==> config.mk <==
export PLATFORM = asap7
export DESIGN_NAME = sbox_share_scheduler_flat
export DESIGN_NICKNAME = d
export VERILOG_FILES = /design/src/rtl/sbox_share_scheduler_if.sv /design/src/rtl/sbox_share_scheduler.sv /design/src/flat_wrapper.sv
export SDC_FILE = /design/constraint.sdc
export NUM_CORES = 1
export LEC_CHECK = 0
export BUFFER_PORTS_ARGS = -buffer_cell BUFx2_ASAP7_75t_R
export CAP_MARGIN = 10
export CORE_ASPECT_RATIO = 0.75
export CORE_UTILIZATION = 46
export CORNER = TC
export CTS_CLUSTER_SIZE = 10
export DETAILED_ROUTE_END_ITERATION = 8
export PLACE_DENSITY = 0.92
export SYNTH_ARGS = -nofsm -noshare
export SYNTH_HDL_FRONTEND = slang
export SYNTH_SLANG_ARGS = --single-unit
==> constraint.sdc <==
# times in ps, capacitances in fF
create_clock -name CLK -period 556 [get_ports CLK]
set_clock_uncertainty 20 [all_clocks]
set_input_delay 111.2 -clock CLK [delete_from_list [all_inputs] [get_ports CLK]]
set_output_delay 111.2 -clock CLK [all_outputs]
set_load 5 [all_outputs]
==> src/rtl/sbox_share_scheduler_if.sv <==
// Bundle of signals between requesters, the randomness source, the shared
// masked S-box and the scheduler.
//
// Handshake: a request transfers on a cycle where req_valid[i] and
// req_ready[i] are both high, and a random word transfers where rnd_valid and
// rnd_ready are both high. A requester holds req_valid and its shares stable
// until it is accepted. rsp_valid is a one-cycle strobe with no backpressure.
`timescale 1ns/1ps
interface sbox_share_scheduler_if #(
   parameter int NREQ = 4
);
   logic [NREQ-1:0]   req_valid;
   logic [NREQ-1:0]   req_ready;
   logic [8*NREQ-1:0] req_in0;
   logic [8*NREQ-1:0] req_in1;
   logic              rnd_valid;
   logic [27:0]       rnd;
   logic              rnd_ready;
   logic [7:0]        sbox_in0;
   logic [7:0]        sbox_in1;
   logic [27:0]       sbox_r;
   logic [7:0]        sbox_out0;
   logic [7:0]        sbox_out1;
   logic [NREQ-1:0]   rsp_valid;
   logic [7:0]        rsp_out0;
   logic [7:0]        rsp_out1;

   // Scheduler side
   modport slave (
      input  req_valid, req_in0, req_in1, rnd_valid, rnd, sbox_out0, sbox_out1,
      output req_ready, rnd_ready, sbox_in0, sbox_in1, sbox_r,
             rsp_valid, rsp_out0, rsp_out1
   );

   // Environment side: requesters, randomness source and S-box
   modport master (
      output req_valid, req_in0, req_in1, rnd_valid, rnd, sbox_out0, sbox_out1,
      input  req_ready, rnd_ready, sbox_in0, sbox_in1, sbox_r,
             rsp_valid, rsp_out0, rsp_out1
   );
endinterface

==> src/rtl/sbox_share_scheduler.sv <==
// Round-robin scheduler sharing one pipelined two-share masked S-box among
// NREQ requesters. One byte issues per cycle when a request and a fresh
// random word are both present; the owner tag rides a LAT-deep shift register
// alongside the S-box pipeline so the result returns to the right requester.
`timescale 1ns/1ps
module sbox_share_scheduler #(
   parameter int NREQ = 4,
   parameter int LAT  = 3
) (
   input  logic                  CLK,
   input  logic                  RST,
   sbox_share_scheduler_if.slave bus,
   output logic                  busy,
   output logic [15:0]           stall_cnt
);
   localparam int TAGW = $clog2(NREQ);

   logic [TAGW-1:0] ptr_q, ptr_d;
   logic [TAGW-1:0] grant;
   logic [TAGW-1:0] cand;
   logic            grant_found;
   logic            issue;
   logic [LAT-1:0]  v_q;
   logic [TAGW-1:0] tag_q [LAT];
   logic [15:0]     stall_cnt_q, stall_cnt_d;

   // First requesting index found scanning upward from the round-robin pointer
   always_comb begin
      grant_found = 1'b0;
      grant       = '0;
      cand        = '0;
      for (int k = 0; k < NREQ; k++) begin
         cand = TAGW'((int'(ptr_q) + k) % NREQ);
         if (!grant_found && bus.req_valid[cand]) begin
            grant_found = 1'b1;
            grant       = cand;
         end
      end
   end

   // A random word is never reused, so nothing issues without one
   assign issue = grant_found & bus.rnd_valid;

   // Issue side: only the granted requester's shares reach the S-box, else zeros
   always_comb begin
      bus.req_ready = '0;
      bus.rnd_ready = issue;
      bus.sbox_in0  = '0;
      bus.sbox_in1  = '0;
      bus.sbox_r    = '0;
      if (issue) begin
         bus.req_ready[grant] = 1'b1;
         bus.sbox_in0         = bus.req_in0[{grant, 3'b000} +: 8];
         bus.sbox_in1         = bus.req_in1[{grant, 3'b000} +: 8];
         bus.sbox_r           = bus.rnd;
      end
   end

   // Response side: route S-box output to the owner of the oldest tracked byte
   always_comb begin
      bus.rsp_valid = '0;
      bus.rsp_out0  = '0;
      bus.rsp_out1  = '0;
      if (v_q[LAT-1]) begin
         bus.rsp_valid[tag_q[LAT-1]] = 1'b1;
         bus.rsp_out0                = bus.sbox_out0;
         bus.rsp_out1                = bus.sbox_out1;
      end
   end

   // Next pointer and saturating starvation counter
   always_comb begin
      ptr_d       = ptr_q;
      stall_cnt_d = stall_cnt_q;
      if (issue) begin
         ptr_d = (grant == TAGW'(NREQ - 1)) ? '0 : grant + 1'b1;
      end
      if ((|bus.req_valid) && !bus.rnd_valid && (stall_cnt_q != 16'hFFFF)) begin
         stall_cnt_d = stall_cnt_q + 16'd1;
      end
   end

   // Control state; reset drops every in-flight byte
   always_ff @(posedge CLK) begin
      if (RST) begin
         ptr_q       <= '0;
         v_q         <= '0;
         stall_cnt_q <= '0;
      end else begin
         ptr_q       <= ptr_d;
         stall_cnt_q <= stall_cnt_d;
         v_q[0]      <= issue;
         for (int k = 1; k < LAT; k++) begin
            v_q[k] <= v_q[k-1];
         end
      end
   end

   // Owner tags are qualified by v_q, so they need no reset
   always_ff @(posedge CLK) begin
      tag_q[0] <= grant;
      for (int k = 1; k < LAT; k++) begin
         tag_q[k] <= tag_q[k-1];
      end
   end

   assign busy      = (|bus.req_valid) | (|v_q);
   assign stall_cnt = stall_cnt_q;
endmodule
==> src/flat_wrapper.sv <==
// flat-port wrapper written by rule: the top's interface ports become plain ports
module sbox_share_scheduler_flat 
#(
   parameter int NREQ = 4,
   parameter int LAT  = 3
)
  (CLK, RST, busy, stall_cnt, bus_req_valid, bus_req_in0, bus_req_in1, bus_rnd_valid, bus_rnd, bus_sbox_out0, bus_sbox_out1, bus_req_ready, bus_rnd_ready, bus_sbox_in0, bus_sbox_in1, bus_sbox_r, bus_rsp_valid, bus_rsp_out0, bus_rsp_out1);
  sbox_share_scheduler_if #(.NREQ(NREQ)) bus_i ();
  input  logic CLK;
  input  logic RST;
  output logic busy;
  output logic [15:0] stall_cnt;
  input wire logic [$bits(bus_i.req_valid)-1:0] bus_req_valid;
  input wire logic [$bits(bus_i.req_in0)-1:0] bus_req_in0;
  input wire logic [$bits(bus_i.req_in1)-1:0] bus_req_in1;
  input wire logic [$bits(bus_i.rnd_valid)-1:0] bus_rnd_valid;
  input wire logic [$bits(bus_i.rnd)-1:0] bus_rnd;
  input wire logic [$bits(bus_i.sbox_out0)-1:0] bus_sbox_out0;
  input wire logic [$bits(bus_i.sbox_out1)-1:0] bus_sbox_out1;
  output wire logic [$bits(bus_i.req_ready)-1:0] bus_req_ready;
  output wire logic [$bits(bus_i.rnd_ready)-1:0] bus_rnd_ready;
  output wire logic [$bits(bus_i.sbox_in0)-1:0] bus_sbox_in0;
  output wire logic [$bits(bus_i.sbox_in1)-1:0] bus_sbox_in1;
  output wire logic [$bits(bus_i.sbox_r)-1:0] bus_sbox_r;
  output wire logic [$bits(bus_i.rsp_valid)-1:0] bus_rsp_valid;
  output wire logic [$bits(bus_i.rsp_out0)-1:0] bus_rsp_out0;
  output wire logic [$bits(bus_i.rsp_out1)-1:0] bus_rsp_out1;
  assign bus_i.req_valid = bus_req_valid;
  assign bus_i.req_in0 = bus_req_in0;
  assign bus_i.req_in1 = bus_req_in1;
  assign bus_i.rnd_valid = bus_rnd_valid;
  assign bus_i.rnd = bus_rnd;
  assign bus_i.sbox_out0 = bus_sbox_out0;
  assign bus_i.sbox_out1 = bus_sbox_out1;
  assign bus_req_ready = bus_i.req_ready;
  assign bus_rnd_ready = bus_i.rnd_ready;
  assign bus_sbox_in0 = bus_i.sbox_in0;
  assign bus_sbox_in1 = bus_i.sbox_in1;
  assign bus_sbox_r = bus_i.sbox_r;
  assign bus_rsp_valid = bus_i.rsp_valid;
  assign bus_rsp_out0 = bus_i.rsp_out0;
  assign bus_rsp_out1 = bus_i.rsp_out1;
  sbox_share_scheduler #(.NREQ(NREQ), .LAT(LAT)) u_core (.CLK(CLK), .RST(RST), .bus(bus_i), .busy(busy), .stall_cnt(stall_cnt));
endmodule
==> metrics.cfg, run 1 <==
[outcome]
status = finished, final reports clean

[drt]
wl_per_cell_um = 1.93
routed_wl_mm = 1.05
viasPerCell = 7.01
wl_m3_um = 440
wl_m2_um = 333
first_pass_iters = 3
vias = 3830
route.detailed.drc = 0
drtAntennaViolNets = 0
drt-initial-drc-count = 142
wl_m4_um = 172

[synth]
synth_xor_area_share_pct = 0
syn_area_um2 = 33.5
seq_area_frac_synth_pct = 23.5
synth_warnings = 2
syn_area_per_cell_um2 = 0.109
synth_comb_area_leader = compound AO/OA/AOI/OAI gates
syn-num-nets = 423
ys_ff_latch = 27
synth_cell_types = 28
synthSimpleGateAreaFrac_pct = 28.4
synthCells = 308
synth_compound_area_share_pct = 37.5
synth-adder-area-share_pct = 0

[sta]
maxSlewViolCount = 0
rsz0062_at_grt = false
finalSetupTns_ps = 0
post-route-period-util_pct = 86.2
fin_hold_ws_ps = 16.1
hold_violations = 0
finalSetupViolCount = 0
fin_ws_ps = 77.0
post-route-min-period_ps = 479
fmax_mhz = 2090
worstMarginPinSlew_ps = 111
slew_headroom_pct = 65.4

[layout]
nets = 608
drive_gt1_share_pct = 57.9
diodes = 0
area_growth_pct = 46.1
final_cell_mix = BUFx2 (203), AO21x1 (45), AND3x1 (42)
final-seq-area_um2 = 7.87
multi_input_area_um2 = 22.1
fill_cells = 372
layout_commonest_cell = BUFx2

[min_path]
min_path_type = reg2reg
hold_path.startpoint = u_core.tag_q[0][0]
worstHoldPathCells = 1
min_to = u_core.tag_q[0][2]

[floorplan]
initial_core_util_pct = 46.8
dieArea_um2 = 111
rows = 27
core_area_um2 = 71.6
die_h_um = 9.39
dieWidth_um = 11.9
boundaryPins = 201

[global_routing]
grt_max_degree = 33
grt.total_usage_pct = 10.9
grt_busiest_layer = M2
grt_pass1_wl_mm = 1.60
grt_overflow_total = 0
use_m4_pct = 6.48
use_m3_pct = 19.8
grt_pass1_vias = 3611
use_m2_pct = 21.5

[pwr]
vdd_drop_max_v = 0.00163
powerDensity_nw_per_um2 = 3960
leakagePower_nw = 45.9

[clocking]
clk_pin_slew_worst_paths_ps = 49
cts.path.max_buffers = 2
ctsHoldBuffers = 0
cts.sinks = 27
root_buffer = BUFx2
cts_htree_levels = 1
insertion_delay_ps = 54
cts_setup_buffers = 0
ctsResizeCount = 0
cts_tree = built
cts_buffers = 3

[setup_path]
critPathLaunch = u_core.ptr_q[1]
r2r-start = u_core.stall_cnt[2]
crit_required_ps = 425
crit_path_start_kind = register
reg2reg_slack_ps = 220
reg2regPathDepth = 5
timing.rr.end = u_core.stall_cnt[10]
critPathArrivalTime_ps = 348
crit_path_end_kind = output port
criticalPathCategory = reg2out
crit_fanout = 32

[place]
dp_hpwl_um = 866
io_buffers = 200
place_congestion = 0.609
place_ws_ps = 83.1

[job]
cap_violations = 0

## cells by family (layout without fill, tap and decap cells)
family / after synthesis / count (layout)
flip-flops: 27 / 27
buffers and inverters: 62 / 246
AND/OR/NAND/NOR: 105 / 105
AO/OA/AOI/OAI: 114 / 114
## through the flow
step           utilization [%]  power [mW]  cells  instance area [um2]
5_1_grt                   68.3       0.199    546                 49.0
6_report                  68.3       0.194    546                 49.0
2_1_floorplan                -       0.128    308                 33.5
3_5_place_dp              67.4       0.155    542                 48.3
4_1_cts                   68.3       0.194    546                 49.0
3_3_place_gp              67.4       0.154    542                 48.3
## worst max-delay path by stage
stage / cells after the start / endpoint / slack, ps
floorplan: 6 / bus_sbox_in1[6] / 100
global placement: 8 / bus_sbox_in1[3] / 87
detailed placement: 7 / bus_sbox_in1[6] / 83
CTS: 6 / bus_sbox_in1[6] / 79
global route: 6 / bus_sbox_in1[6] / 66
finish: 6 / bus_sbox_in1[3] / 77
## synthesized netlist by cell type, drive strengths merged
| library cell | number | area share (%) |
|---|---|---|
| AND2 | 20 | 5.2 |
| AND3 | 42 | 11 |
| AND4 | 3 | 0.96 |
| AND5 | 1 | 0.35 |
| AO21 | 45 | 12 |
| AO22 | 16 | 6.6 |
| AOI21 | 5 | 1.7 |
| AOI211 | 3 | 1.6 |
| BUF | 26 | 5.8 |
| DFFHQN | 27 | 23 |
| INV | 36 | 4.8 |
| NAND2 | 10 | 2.6 |
| NOR2 | 7 | 1.8 |
| NOR3 | 1 | 0.48 |
| OA21 | 4 | 1.2 |
| OA211 | 36 | 13 |
| OA31 | 1 | 0.65 |
| OAI21 | 4 | 1.4 |
| OR2 | 1 | 0.26 |
| OR3 | 12 | 3.2 |
| OR4 | 5 | 1.5 |
| OR5 | 3 | 1.1 |
## per-layer routing
layer / part of all wire [%] / up-vias
M7: 0 / -
M6: 0 / 0
M5: 10 / 4
M4: 16 / 114
M3: 42 / 366
M2: 32 / 1864
M1: - / 1482
## registers in the layout (all words and copies together) (netlist names)
signal / flops
u_core.ptr_q: 2
u_core.stall_cnt: 16
u_core.tag_q: 6
u_core.v_q: 3
## where the power goes
group / switching [mW] / total, mW / internal (mW)
registers: 0.00236 / 0.0630 / 0.0606
clock network: 0.0180 / 0.0414 / 0.0234
logic: 0.0474 / 0.0897 / 0.0422
total: 0.0677 / 0.194 / 0.126
## worst max-delay path, stage by stage, from the launching register on
cell and delay, ps:
DFFHQNx1 84, OA211x2 45, BUFx3 41, OA211x2 41
AO21x1 25, AO22x2 27, BUFx2 27
## cell type report
class	count	share of cell area, %
well taps	54	3.22
clock buffers	4	1.34
multi-input cells	219	45.1
inverters	36	3.28
flip-flops and latches	27	16.1
repair buffers	206	31.0
Note: power is estimated with default switching activity, not from simulation.
==> run 2, diff against run 1 <==
--- a/config.mk
+++ b/config.mk
@@ -7,11 +7,12 @@
 export LEC_CHECK = 0
 export BUFFER_PORTS_ARGS = -buffer_cell BUFx2_ASAP7_75t_R
 export CAP_MARGIN = 10
-export CORE_ASPECT_RATIO = 0.75
+export CORE_ASPECT_RATIO = 0.5
 export CORE_UTILIZATION = 46
 export CORNER = TC
 export CTS_CLUSTER_SIZE = 10
 export DETAILED_ROUTE_END_ITERATION = 8
+export GPL_TIMING_DRIVEN = 0
 export PLACE_DENSITY = 0.92
 export SYNTH_ARGS = -nofsm -noshare
 export SYNTH_HDL_FRONTEND = slang
==> run 2 against run 1 <==
Via count decreased by 1.4%. Combinational power increased by 3.5%. Hold slack improved by 2.7 ps. Setup slack got worse by 24 ps. Non-clock buffer count increased by 20. Sequential power about the same.
==> metrics.cfg, run 2 (synthesis gave the netlist of run 1 again) <==
[outcome]
status = finished, final reports clean

[drt]
routed_wl_mm = 1.02
vias = 3776
wl_m2_um = 343
drt-initial-drc-count = 60
wl_per_cell_um = 1.83
first_pass_iters = 3
wl_m3_um = 454
viasPerCell = 6.79
wl_m4_um = 127
route.detailed.drc = 0
drtAntennaViolNets = 0

[sta]
fmax_mhz = 1990
worstMarginPinSlew_ps = 66.8
finalSetupViolCount = 0
fin_ws_ps = 53.2
slew_headroom_pct = 79.1
fin_hold_ws_ps = 18.8
hold_violations = 0
rsz0062_at_grt = false
post-route-period-util_pct = 90.4
maxSlewViolCount = 0
post-route-min-period_ps = 503
finalSetupTns_ps = 0

[pwr]
seq_power_share_pct = 33.0
p_comb_share_pct = 48.8
vdd_drop_max_v = 0.00161
p_switching_mw = 0.0675
power_frac_clock_pct = 18.2
internal_power_mw = 0.123
leakagePower_nw = 47.1
powerDensity_nw_per_um2 = 3810
switching_share_pct = 35.5

[layout]
final_cell_mix = BUFx2 (222), AO21x1 (45), AND3x1 (42)
area_growth_pct = 48.8
largest_register_ffs = 16
drive_gt1_share_pct = 59.6
layout_commonest_cell = BUFx2
diodes = 0
nets = 628

[floorplan]
initial_core_util_pct = 46.9
core_area_um2 = 71.5
rows = 22
dieArea_um2 = 113
die_h_um = 8.04
boundaryPins = 201
dieWidth_um = 14.1

[setup_path]
reg2regPathDepth = 5
slowest_delay_ps = 59
critPathArrivalTime_ps = 372
worstSetupPathDepth = 7
path_delay_family = simple AND/OR/NAND/NOR gates
cp_num_buf_inv = 3
crit_fanout = 10
crit_path_end_kind = output port
criticalPathCategory = in2out
crit_chain = BUFx2 -> OR4x1 -> NAND2x1 -> NOR2x1 -> BUFx2 -> AO22x2 -> BUFx2
cp_slowest_cell = OR4x1
crit_path_start_kind = primary input
crit_top_cell = BUFx2
crit_required_ps = 425

[clocking]
ctsHoldBuffers = 0
cts.path.max_buffers = 2
cts_buffers = 3
clk_pin_slew_worst_paths_ps = 28
root_buffer = BUFx4
ctsResizeCount = 0
cts_tree = built
cts_htree_levels = 1
cts.sinks = 27
insertion_delay_ps = 55
cts_setup_buffers = 0

[job]
cap_violations = 0

[global_routing]
grt_pass1_wl_mm = 1.60
grt.total_usage_pct = 10.6
grt_pass1_vias = 3587
grt_max_degree = 16
grt_overflow_total = 0

[place]
place_congestion = 0.543
place_ws_ps = 56.3
dp_hpwl_um = 861
io_buffers = 200

[min_path]
worstHoldPathCells = 1
min_path_type = reg2reg

-- run 2: cell count changes in the layout (fill, tap and decap cells not counted), sizes merged --
cell  delta
BUF     +20
-- run 2: path summary, 6_finish.rpt --
kind                             from              endpoint  slack [ps]
hold reg to reg    u_core.tag_q[0][3]    u_core.tag_q[0][5]          19
setup reg to reg  u_core.stall_cnt[2]  u_core.stall_cnt[12]         238
hold / removal     u_core.tag_q[0][3]    u_core.tag_q[0][5]          19
setup / recovery     bus_req_valid[2]       bus_sbox_in1[5]          53
-- run 2: stage by stage --
step | area, um2 | power (mW) | util (%) | std cells
final | 49.9 | 0.190 | 69.8 | 556
after global routing | 49.9 | 0.195 | 69.8 | 556
after CTS | 49.9 | 0.190 | 69.8 | 556
after detailed placement | 49.4 | 0.158 | 69.0 | 552
after global placement | 49.4 | 0.157 | 69.0 | 552
after floorplan | 33.5 | 0.128 | - | 308
-- run 2: power groups by stage --
| stage | Combinational [mW] | Clock [mW] | Sequential (mW) |
|---|---|---|---|
| after floorplan | 0.0629 | 0 | 0.0649 |
| after global placement | 0.0921 | 0 | 0.0651 |
| after detailed placement | 0.0927 | 0 | 0.0651 |
| after CTS | 0.0929 | 0.0346 | 0.0627 |
| after global routing | 0.0962 | 0.0363 | 0.0628 |
| final | 0.0928 | 0.0347 | 0.0627 |
-- run 2: per-layer routing --
metal  global-route usage, %  up-vias  part of all wire, %
M1                         -     1522                    -
M2                      21.6     1820                   34
M3                      20.0      307                   45
M4                      4.71      127                   12
M5                      5.61        0                  9.3
M6                         0        0                    0
M7                         0        -                    0
-- run 2: cell type report --
type	instances	area (um2)
inverters	36	1.60
fillers	431	21.6
flip-flops and latches	27	7.87
plain buffers	26	1.95
well taps	44	1.28
repair buffers	200	14.6
clock buffers	4	0.510
multi-input cells	219	22.1
